### src/rtl/wb_pkg.sv
// Shared Wishbone initiator definitions: FSM state encoding and default
// bus geometry / timeout values.
package wb_pkg;

  localparam int WB_AW              = 32;
  localparam int WB_DW              = 32;
  localparam int WB_TIMEOUT_CYCLES  = 255;

  typedef enum logic [1:0] {
    IDLE = 2'd0,
    BUS  = 2'd1,
    RESP = 2'd2
  } wb_init_state_t;

endpackage

### src/rtl/wb_initiator.sv
// Single-outstanding Wishbone classic initiator: a valid/ready command is
// turned into one bus cycle, and the result is returned on a valid/ready
// response channel.
//
// Optional build macro: WB_INITIATOR_TIMEOUT_EN adds a bus-cycle watchdog
// that abandons a cycle after TIMEOUT_CYCLES cycles without ACK and reports
// rsp_err=1. Without it the initiator waits for ACK indefinitely and
// rsp_err is tied low.
//
// state | meaning
// ------+--------------------------------------------------------------
// IDLE  | cmd_ready high, waiting for a command
// BUS   | cyc/stb asserted from registered command, waiting for ACK
// RESP  | rsp_valid high with captured data, waiting for rsp_ready
module wb_initiator
  import wb_pkg::*;
#(
  parameter int AW             = WB_AW,
  parameter int DW             = WB_DW,
  parameter int TIMEOUT_CYCLES = WB_TIMEOUT_CYCLES
) (
  input  logic            clk,
  input  logic            rst_n,
  input  logic            cmd_valid,
  output logic            cmd_ready,
  input  logic            cmd_we,
  input  logic [AW-1:0]   cmd_adr,
  input  logic [DW-1:0]   cmd_dat,
  input  logic [DW/8-1:0] cmd_sel,
  output logic            rsp_valid,
  input  logic            rsp_ready,
  output logic [DW-1:0]   rsp_dat,
  output logic            rsp_err,
  output logic            wbm_cyc_o,
  output logic            wbm_stb_o,
  output logic            wbm_we_o,
  output logic [AW-1:0]   wbm_adr_o,
  output logic [DW-1:0]   wbm_dat_o,
  output logic [DW/8-1:0] wbm_sel_o,
  input  logic [DW-1:0]   wbm_dat_i,
  input  logic            wbm_ack_i
);

  if (TIMEOUT_CYCLES < 1) begin : g_bad_timeout
    $error("wb_initiator: TIMEOUT_CYCLES must be at least 1");
  end

  wb_init_state_t state, state_nxt;
  logic           timeout_hit;
  logic           bus_ack;

  // ACK only counts while a cycle is actually on the bus.
  assign bus_ack = (state == BUS) && wbm_ack_i;

`ifdef WB_INITIATOR_TIMEOUT_EN
  localparam int CNT_W = $clog2(TIMEOUT_CYCLES + 1);

  logic [CNT_W-1:0] to_cnt;

  // Cycle counter: zero outside BUS so it starts clean on every entry.
  always_ff @(posedge clk or negedge rst_n) begin
    if (!rst_n) begin
      to_cnt <= '0;
    end else if (state != BUS) begin
      to_cnt <= '0;
    end else if (!wbm_ack_i) begin
      to_cnt <= to_cnt + CNT_W'(1);
    end
  end

  // Fires on the edge where the count would reach TIMEOUT_CYCLES; ACK wins.
  assign timeout_hit = (state == BUS) && !wbm_ack_i &&
                       (to_cnt == CNT_W'(TIMEOUT_CYCLES - 1));

  // Error flag: cleared by a real ACK, set by an abandoned cycle.
  always_ff @(posedge clk or negedge rst_n) begin
    if (!rst_n) begin
      rsp_err <= 1'b0;
    end else if (bus_ack) begin
      rsp_err <= 1'b0;
    end else if (timeout_hit) begin
      rsp_err <= 1'b1;
    end
  end
`else
  assign timeout_hit = 1'b0;
  assign rsp_err     = 1'b0;
`endif

  // State register.
  always_ff @(posedge clk or negedge rst_n) begin
    if (!rst_n) begin
      state <= IDLE;
    end else begin
      state <= state_nxt;
    end
  end

  // Next-state and handshake/strobe decode from the registered state.
  always_comb begin
    state_nxt = state;
    cmd_ready = 1'b0;
    rsp_valid = 1'b0;
    wbm_cyc_o = 1'b0;
    wbm_stb_o = 1'b0;
    case (state)
      IDLE: begin
        cmd_ready = 1'b1;
        if (cmd_valid) begin
          state_nxt = BUS;
        end
      end
      BUS: begin
        wbm_cyc_o = 1'b1;
        wbm_stb_o = 1'b1;
        if (wbm_ack_i || timeout_hit) begin
          state_nxt = RESP;
        end
      end
      RESP: begin
        rsp_valid = 1'b1;
        if (rsp_ready) begin
          state_nxt = IDLE;
        end
      end
      default: begin
        state_nxt = IDLE;
      end
    endcase
  end

  // Command capture: bus-side fields stay frozen for the whole cycle.
  always_ff @(posedge clk or negedge rst_n) begin
    if (!rst_n) begin
      wbm_we_o  <= 1'b0;
      wbm_adr_o <= '0;
      wbm_dat_o <= '0;
      wbm_sel_o <= '0;
    end else if ((state == IDLE) && cmd_valid) begin
      wbm_we_o  <= cmd_we;
      wbm_adr_o <= cmd_adr;
      wbm_dat_o <= cmd_dat;
      wbm_sel_o <= cmd_sel;
    end
  end

  // Response data: read data on ACK, zero for writes and abandoned cycles.
  always_ff @(posedge clk or negedge rst_n) begin
    if (!rst_n) begin
      rsp_dat <= '0;
    end else if (bus_ack) begin
      rsp_dat <= wbm_we_o ? '0 : wbm_dat_i;
    end else if (timeout_hit) begin
      rsp_dat <= '0;
    end
  end

endmodule

### config.mk
export PLATFORM = ihp-sg13g2
export DESIGN_NAME = wb_initiator
export DESIGN_NICKNAME = d
export VERILOG_FILES = /design/src/rtl/wb_pkg.sv /design/src/rtl/wb_initiator.sv
export SDC_FILE = /design/constraint.sdc
export NUM_CORES = 1
export LEC_CHECK = 0
export ABC_AREA = 1
export BUFFER_PORTS_ARGS = -buffer_cell sg13g2_buf_1
export CORE_MARGIN = 18
export CORE_UTILIZATION = 40
export DETAILED_ROUTE_END_ITERATION = 10
export PLACE_DENSITY = 0.74
export RECOVER_POWER = 100
export SYNTH_ARGS = -nofsm -noshare
export SYNTH_HDL_FRONTEND = slang
export SYNTH_SLANG_ARGS = --single-unit
### constraint.sdc
create_clock -name clk -period 0.9 [get_ports clk]
set_input_delay 0.18 -clock clk [delete_from_list [all_inputs] [get_ports clk]]
set_output_delay 0.18 -clock clk [all_outputs]
set_load 0.005 [all_outputs]
**After elaboration in Yosys (flattened, before gate mapping)**

Index checks and enable logic that the tools add are counted.

- Equality and inequality tests: 5
- Reduce and logical (&&, ||, !) cells: 4
- Muxes and demuxes: 9

Operators with widths:

| cell | number |
|---|---|
| two-way mux 32 bit | 2 |
| two-way mux 2 bit | 3 |
| inequality test 2 bit, second input constant | 3 |
| one-hot mux 2 bit (3 select lines) | 1 |
| two-way mux 1 bit | 3 |
| AND reduction 3 bit | 1 |
| == test 2 x 1 -> 1 bit, second input constant | 1 |
| == test 2 bit, second input constant | 1 |
| logical AND 1 bit | 2 |
| logical NOT 2 bit | 1 |

- Word-level logic and storage cells: 24
- Output and inout bits: 106
- Input bits: 106
- Register bits: 103

**Logic depth before layout (Yosys ltp)**

Gate-level depths: netlist of run 1.

- Depth after elaboration: 3
- Depth in mapped cells: 7
- Mapped depth without buffers: 5

**Worst setup path before layout of run 1**

No wires, ideal clock.

- Kind: register -> register
- Start point: register state[0]
- End point: register wbm_we_o
- Data arrival time: 652 ps
- Clock period less this slack: 770 ps
- Setup time: 118 ps
- Buffers on the path: 3
- Required time: 782 ps
- Stages on the path, launching flop included: 8
- Path slack: 130 ps
- Path through: dfrbpq_1 > nor2_2 > buf_8 > nand2_2 > buf_8 > buf_16 > nand2_2 > nand2_2

- Cells in the longest elaborated chain, start to end: 2

RTL lines:

| what | line | text |
|---|---|---|
| from (decl) | wb_initiator.sv:48 | `wb_init_state_t state, state_nxt;` |
| from (signal assigned) | wb_initiator.sv:95 | `state <= state_nxt;` |
| logical NOT 2 bit | wb_initiator.sv:139 | `end else if ((state == IDLE) && cmd_valid) begin` |
| logical AND 1 bit | wb_initiator.sv:139 |  |
| to (signal assigned) | wb_initiator.sv:140 | `wbm_we_o <= cmd_we;` |
| to (decl) | wb_initiator.sv:36 | `output logic wbm_we_o,` |

Every way passes these cells.
A chain may end at the register's enable or synchronous reset.

**Final worst setup path of run 1**

- Start point: register state[0]
- End point: register rsp_dat[31]

- Cells in the longest elaborated chain, start to end: 2

RTL lines:

| what | line | text |
|---|---|---|
| == test 2 x 1 -> 1 bit | wb_initiator.sv:53 | `assign bus_ack = (state == BUS) && wbm_ack_i;` |
| logical AND 1 bit | wb_initiator.sv:53 |  |
| to (signal assigned) | wb_initiator.sv:152 | `rsp_dat <= wbm_we_o ? '0 : wbm_dat_i;` |
| to (decl) | wb_initiator.sv:32 | `output logic [DW-1:0] rsp_dat,` |

Every way passes these cells.

==> results of run 1 <==
## worst reg2reg max path, stage delays in order (launching register included)
cell and delay, ns:
dfrbpq_2 0.19, buf_2 0.09, nand2_2 0.07, buf_1 0.09, nor2b_2 0.12, buf_8 0.12
buf_2 0.09, nand2_1 0.07, nand2_1 0.05
## cell usage in the layout, fill, tap and decap left out, types with 9 or more instances in the layout
cell type / n
nand3_1: 70
inv_1: 9
nand2_2: 143
buf_8: 16
nor2b_1: 32
dfrbpq_1: 101
buf_1: 258
buf_4: 12
buf_2: 21
buf_16: 21
nand2_1: 94
## per-stage QoR
stage	power [mW]	worst slack, ns	instance area, um2	hold WS (ns)
finish	19.9	-0.0823	11900	0.0618
global route	21.0	-0.129	11900	0.0320
CTS	19.9	-0.0805	12000	0.0417
detailed placement	15.2	-0.0576	10900	0.276
global placement	15.0	-0.0406	10900	0.275
floorplan	13.1	0.130	8940	0.261
## final timing paths
path / from / end / slack [ns]
max reg2reg: state[0] / rsp_dat[31] / -0.08
max: state[0] / rsp_dat[31] / -0.08
min reg2reg: wbm_adr_o[1] / wbm_adr_o[1] / 0.28
min in group asynchronous: rst_n / rsp_dat[3] / 0.14
min: cmd_adr[19] / wbm_adr_o[19] / 0.06
max in group asynchronous: rst_n / wbm_adr_o[4] / 0.09
## per-layer routing
layer | global-route usage | vias up | share of wire
Metal1 | - | 2209 | -
Metal2 | 0.210 | 1831 | 0.58
Metal3 | 0.119 | 49 | 0.41
Metal4 | 0 | 0 | 0.012
Metal5 | 0 | - | 0
## sequential cells by signal (all words and copies together) (netlist names)
name       flops
wbm_dat_o     32
state          2
rsp_dat       32
wbm_adr_o     32
wbm_we_o       1
wbm_sel_o      4
## cells by family (layout without fill, tap and decap cells)
family	Yosys count	in the layout	synth area share
buffers and inverters	39	339	0.0769
other	1	1	0.000812
AO/OA/AOI/OAI	1	1	0.00101
flip-flops	103	103	0.564
AND/OR/NAND/NOR	343	343	0.357
## where the power goes
part / total (mW) / switching [mW] / internal [mW]
Clock: 4.06 / 1.37 / 2.69
Sequential: 9.88 / 0.825 / 9.06
Combinational: 5.96 / 2.97 / 2.99
Total: 19.9 / 5.17 / 14.7
## cell type report
cell class | count | area share
Clock inverter | 9 | 0.00412
Inverter | 2 | 0.00122
Tie cell | 1 | 0.000610
Multi-Input combinational cell | 344 | 0.270
Timing Repair Buffer | 311 | 0.237
Clock buffer | 17 | 0.0629
Sequential cell | 103 | 0.424
## repair_timing
| item | in CTS | in global routing |
|---|---|---|
| setup buffers | 10 | 2 |
| cloned | 0 | 0 |
| gates resized for setup | 38 | 20 |
| setup endpoints to repair | 5 | 102 |
| pin swaps | 2 | 4 |
==> impl_results.md, run 1 <==
- Status: finished with violations
- Failing checks: max-fanout violations, negative setup slack
- Worst Path Required: around 1.1 ns
- Grt ovf: 0
- Buf/Inv on CP: 4
- DRC violations left: 0
- Startpoint types: flop
- Max-fanout violation count: 1
- Routed wire length: a little over 20000 um
- Fillcell total: between 1000 and 1500
- CTS Buf Count: 17
- Die area: about 34000 um2
- Synth Net Count: roughly 590
- Period utilization: 1.09
- Ant. Diodes: 0
- Area occupied by multi-input gates: between 3000 and 4000 um2
- Data arrival, critical path: between 1 and 1.5 ns
- Die X: roughly 190 um
- P&R area growth vs syn: 33.1%
- Vias in the first global route: about 4400
- Measured slew at the worst slew-check pin: between 0.2 and 0.25 ns
- Clock Skews: between 0.01 and 0.015 ns
- DIE HEIGHT: about 190 um
- Most common flop cell mapped by yosys: dfrbpq_1
- Row count: 39
- DR pass1 iterations: 4
- Core Util, Final: 0.541
- Power per cell area: about 1700 nW/um2
- Clock-pin transition on the worst setup and hold timing paths: ~0.030 ns
- Final setup viols: 31
- Worst path cell trace: buf_2 > nand2_2 > buf_1 > nor2b_2 > buf_8 > buf_2 > nand2_1 > nand2_1
- H-tree depth: 4
- Layout Nets: 886
- Hold_buf cts: 0
- Critical Path Stages: 8
- Routed WL per cell: 26.2 um
- Syn Area/Cell: between 15 and 20 um2
- Synth top area cells: dfrbpq_1, nand2_2, nand2_1, nand3_1, buf_16
- P_leak: a little over 700 nW
- Yosys cell types: 17
- RePlAce Congestion: roughly 0.57
- Metal3 Wirelength: 8360 um
- Synthesized area: between 8000 and 9000 um2
- Crit path max-delay family: buffers and inverters
- CTS tree: done
- HP Class: primary input to flop
- Element type at the critical path end: flop
- Cell count after synthesis: a little under 500
- Wire length on Metal2: between 10000 and 15000 um
- Tap Cells: 0
- Register bit total from synthesis: 103
- Final WS setup: -0.0823 ns
- Reg area: 5050 um2
- Worst reg2reg path depth: 8
- Yosys warnings: 1
- Worst vdd rail ir drop: ~0.062 V
- Pin count of the biggest net entering global routing: 17
- Post-synth top area share: 0.564
- Fin. Hold Viols: 0
- Setup_tns: -1.14 ns
- Post-DRT Antenna Nets: 0
- Max transition margin: 0.906
- Crit-path max FO: 5
- Vias: approximately 4100
- First-iteration detailed-routing DRC count: between 150 and 200
- Num ports: roughly 210
- Max Clk Rate: slightly above 1000 MHz
- Via/cell ratio: around 5.2
- # port buffers: 210
- Most frequent cells after synthesis: nand2_2, dfrbpq_1, nand2_1
- First-pass GRT wire length: 31000 um
- Cell taking the most area after synthesis: dfrbpq_1
- RSZ-0062 raised after global routing: true
- Final cell count without fillers: about 790
- GRT Util Overall: 0.0799
- Dominant cell by count in the synthesized netlist: nand2_2
- Hold Path Depth: 3
- Maxcap violations: 0
- Slew Limit Fails: 0
- Sequential share of the synthesized area: 0.564
- Half-perimeter wire length after detailed placement: about 17000 um
- Max stage delay on crit path: 0.19 ns
- Initial Utilization: 0.406
- WL Metal4: roughly 260 um
- Clk Latency, worst-skew pair: ~0.3 ns
- Root Buffer: buf_8
- Critical path class: flop to flop
- Clock sink count: just over 100
- Clk buf depth: 2
- Initial antenna violation count: 0
- Minimum clock period: just under 1 ns
- CP max-delay cell: dfrbpq_2
- Core box area: around 22000 um2
- Share of cells above drive strength 1: 0.280
- Placed cells: around 750
No activity file was read; power rests on OpenSTA's default activity.
==> run 2: changes to the inputs <==
ABC_AREA = unset   (was 1)
PLACE_DENSITY = 0.76   (was 0.74)
==> run 2 against run 1 <==
Design area fell by 14%. The flow still finishes with violations (max-fanout violations, negative setup slack). Critical path type is now flop to primary output. Sequential power rose by 0.8%. Register-to-register slack improved by 0.05 ns. First-iteration DRC count decreased by 48%. Non-clock buffer count is 23 lower. Highest routed layer unchanged. Critical endpoint is now rsp_valid. Clock skew decreased by 0.0084 ns. Power is 12% lower. Core utilization rose by 2.6 points. Synthesized cell count down 39%.
==> impl_results.md, run 2 <==
- Worst R2R End: wbm_dat_o[16]
- Root Buffer: buf_4
- Element type at the critical path end: primary output
- Largest registers: rsp_dat: 32 flops, wbm_adr_o: 32 flops, wbm_dat_o: 32 flops
- Final cell count without fillers: 593 (-25%)
- DR pass1 iterations: 4 (unchanged)
- Tap Cells: 0 (unchanged)
- Crit path max-delay family: flip-flops
- Clk Latency, worst-skew pair: 0.33 ns (+0.03 ns)
- Setup_tns: -1.30 ns (-0.154 ns)
- Mux share of post-synthesis cell area: 0.167 (+0.167)
- Die X: 173 um (-6.9%)
- WHS: 0.0181 ns (-0.0437 ns)
- Ant. Diodes: 0 (unchanged)
- Compound-gate portion of the synthesized area: 0.0412 (+0.0402)
- CTS tree: done
- Minimum clock period: 0.997 ns (+0.0152 ns)
- Net switching fraction of the power: 0.220 (-0.0396)
- Int Pwr: 13.6 mW (-7.6%)
- Hold Path Depth: 3 (unchanged)
- CTS Buf Count: 17 (unchanged)
- Fillcell total: 939 (-23%)
- P_leak: 565 nW (-22%)
- Half-perimeter wire length after detailed placement: 14200 um (-16%)
- Max transition margin: 0.906 (about the same)
- Worst reg2reg path depth: 6 (-2)
- Hold path startpoint: wbm_dat_i[16]
- Row count: 35 (-10%)
- Worst path cell trace: buf_8 > nand2b_1 > inv_2 > buf_2
- RSZ-0062 raised after global routing: true
- First-iteration detailed-routing DRC count: 102 (-48%)
- Register bit total from synthesis: 103 (unchanged)
- Worst vdd rail ir drop: 0.0146 V (-77%)
- Worst Path Required: 0.72 ns (-0.36 ns)
- Largest family of logic cells by synthesized area: multiplexers
- Final WS setup: -0.0975 ns (-0.0152 ns)
- Hold endpoint: rsp_dat[16]
- Die area: 29900 um2 (-13%)
- Yosys warnings: 1 (unchanged)
- Synthesized area: 7480 um2 (-16%)
- CP max-delay cell: dfrbpq_2
- Power per cell area: 1710 nW/um2 (+2.1%)
- DRC violations left: 0 (unchanged)
- Vias in the first global route: 3384 (-23%)
- GRT Util Overall: 0.0752 (-0.00464)
- Placed cells: 542 (-28%)
- Post-DRT Antenna Nets: 0 (unchanged)
- Cell count after synthesis: 299 (-39%)
- Core box area: 18000 um2 (-18%)
- Buf/Inv on CP: 3 (-1)
- Status: finished with violations
- Post-synth top area share: 0.674 (+0.110)
- R2R Setup Slk: -0.03 ns (+0.05 ns)
- Fin. Hold Viols: 0 (unchanged)
- Max Clk Rate: 1000 MHz (-1.5%)
- H-tree depth: 4 (unchanged)
- Clock power share: 0.142 (-0.062)
- Combinational group share of total power: 0.287 (-0.013)
- Net switching power: 3.84 mW (-26%)
- Initial antenna violation count: 0 (unchanged)
- Pin count of the biggest net entering global routing: 17 (unchanged)
- Vias: 3181 (-22%)
- # port buffers: 210 (unchanged)
- Dominant cell by count in the synthesized netlist: dfrbpq_1
- Clk buf depth: 2 (unchanged)
- Via/cell ratio: 5.36 (+3.2%)
- Num ports: 212 (unchanged)
- DIE HEIGHT: 173 um (-6.9%)
- Most common cell after layout, fill and taps aside: buf_1
- P&R area growth vs syn: 36.6%
- Synth top area cells: dfrbpq_1, mux2_1, nand2b_1, o21ai_1, nand2_1
- Sequential share of the synthesized area: 0.674 (+0.110)
- Cell taking the most area after synthesis: dfrbpq_1
- Critical path class: flop to primary output
- Measured slew at the worst slew-check pin: 0.235 ns (-0.000580 ns)
- Clock-pin transition on the worst setup and hold timing paths: 0.04 ns (about the same)
- First-pass GRT wire length: 24600 um (-21%)
- Post-synthesis xor/xnor area fraction: 0 (unchanged)
- Syn Area/Cell: 25.0 um2 (+36%)
- Most frequent cells in the layout: buf_1, dfrbpq_1, mux2_1
- Routed wire length: 17300 um (-16%)
- Period utilization: 1.11 (+0.0169)
- Dpl ws: -0.195 ns (-0.138 ns)
- Synth Net Count: 405 (-32%)
- Final Power: 17.5 mW (-12%)
- Most common flop cell mapped by yosys: dfrbpq_1
- Maxcap violations: 0 (unchanged)
- Core Util, Final: 0.567 (+0.0260)
- Yosys cell types: 15 (-2)
- RePlAce Congestion: 0.593 (+4.6%)
- Post-place instance area: 9400 um2 (-14%)
- Crit-path max FO: 3 (-2)
- Final instance area: 10200 um2 (-14%)
- Clock sink count: 103 (unchanged)
- Max-fanout violation count: 1 (unchanged)
- Failing checks: max-fanout violations, negative setup slack
- Slew Limit Fails: 0 (unchanged)
- Simple-gate area share of the yosys netlist: 0.0788 (-0.278)
- Final setup viols: 74 (+140%)
- Data arrival, critical path: 0.82 ns (-0.34 ns)
- Clock Skews: 0.00509 ns (-0.00845 ns)
- Initial Utilization: 0.415 (+0.00861)
- Max stage delay on crit path: 0.19 ns (about the same)
- Routed WL per cell: 29.2 um (+12%)
- HP Class: primary input to flop
- Most frequent cells after synthesis: dfrbpq_1, mux2_1, nand2b_1
- Share of cells above drive strength 1: 0.105 (-0.175)
- Sequential share of power: 0.571 (+0.075)
- Startpoint types: flop
- FF-to-FF Start: state[0]
- Grt ovf: 0 (unchanged)
- Layout Nets: 692 (-22%)
-- run 2: cell count changes in the layout (fill, tap and decap cells not counted), moves of 11 or more --
cell and change:
buf_1 -20, nand2_2 -142, dlygate4sd3_1 +11, buf_8 +18, nor2b_1 -32, o21ai_1 +32, nand2_1 -62, nand2b_1 +34
buf_16 -21, mux2_1 +69, nand3_1 -70
-- run 2: worst max path at each step --
stage	from	to	slack, ns	cells past startpoint
global route	state[0]	rsp_valid	-0.16	4
global placement	wbm_ack_i	rsp_dat[30]	-0.007	5
CTS	state[0]	rsp_valid	-0.13	4
floorplan	state[1]	wbm_adr_o[11]	0.08	6
finish	state[0]	rsp_valid	-0.1	4
detailed placement	rst_n	wbm_dat_o[22]	-0.20	5
-- run 2: cell type report --
class | count | area [um2] | area share
sequential | 103 | 5050 | 0.494
inverter | 1 | 7.26 | 0.000710
clock buffer | 17 | 392 | 0.0383
multi-input combinational | 174 | 2160 | 0.211
timing repair buffer | 288 | 2560 | 0.250
tie | 1 | 7.26 | 0.000710
clock inverter | 9 | 49.0 | 0.00479
-- run 2: power by group through the flow --
stage	Clock (mW)	Combinational (mW)	Sequential [mW]
5_1_grt	2.73	5.48	10.1
3_5_place_dp	0	4.57	10.0
2_1_floorplan	0	2.42	9.94
6_report	2.48	5.01	9.96
3_3_place_gp	0	4.43	10.0
4_1_cts	2.56	4.94	9.98
-- run 2: routing by layer --
layer	routed length [um]	track usage	up-vias
Metal3	7600	0.119	28
Metal1	-	-	1673
Metal4	186	0	0
Metal5	0	0	-
Metal2	9560	0.189	1480
-- run 2: cells by family (layout without fill, tap and decap cells) --
logic type	Yosys count	in the layout
compound gates	34	34
flops	103	103
mux	69	69
buf+inv	21	315
other cells	1	1
simple gates	71	71
-- run 2: repair_timing --
| item | in CTS | in global routing |
|---|---|---|
| hold buffers | 3 | 8 |
| setup buffers | 5 | 9 |
| resized for setup | 32 | 8 |
| endpoints found under the setup margin | 32 | 101 |
| hold endpoints to repair | 3 | 8 |
| pin swaps | 7 | 9 |
-- run 2: worst register-to-register path, stage by stage (launching register included) --
cell,delay (ns)
dfrbpq_2,0.19
buf_1,0.08
nor2_2,0.07
nand2_2,0.11
buf_8,0.12
buf_8,0.09
mux2_1,0.14
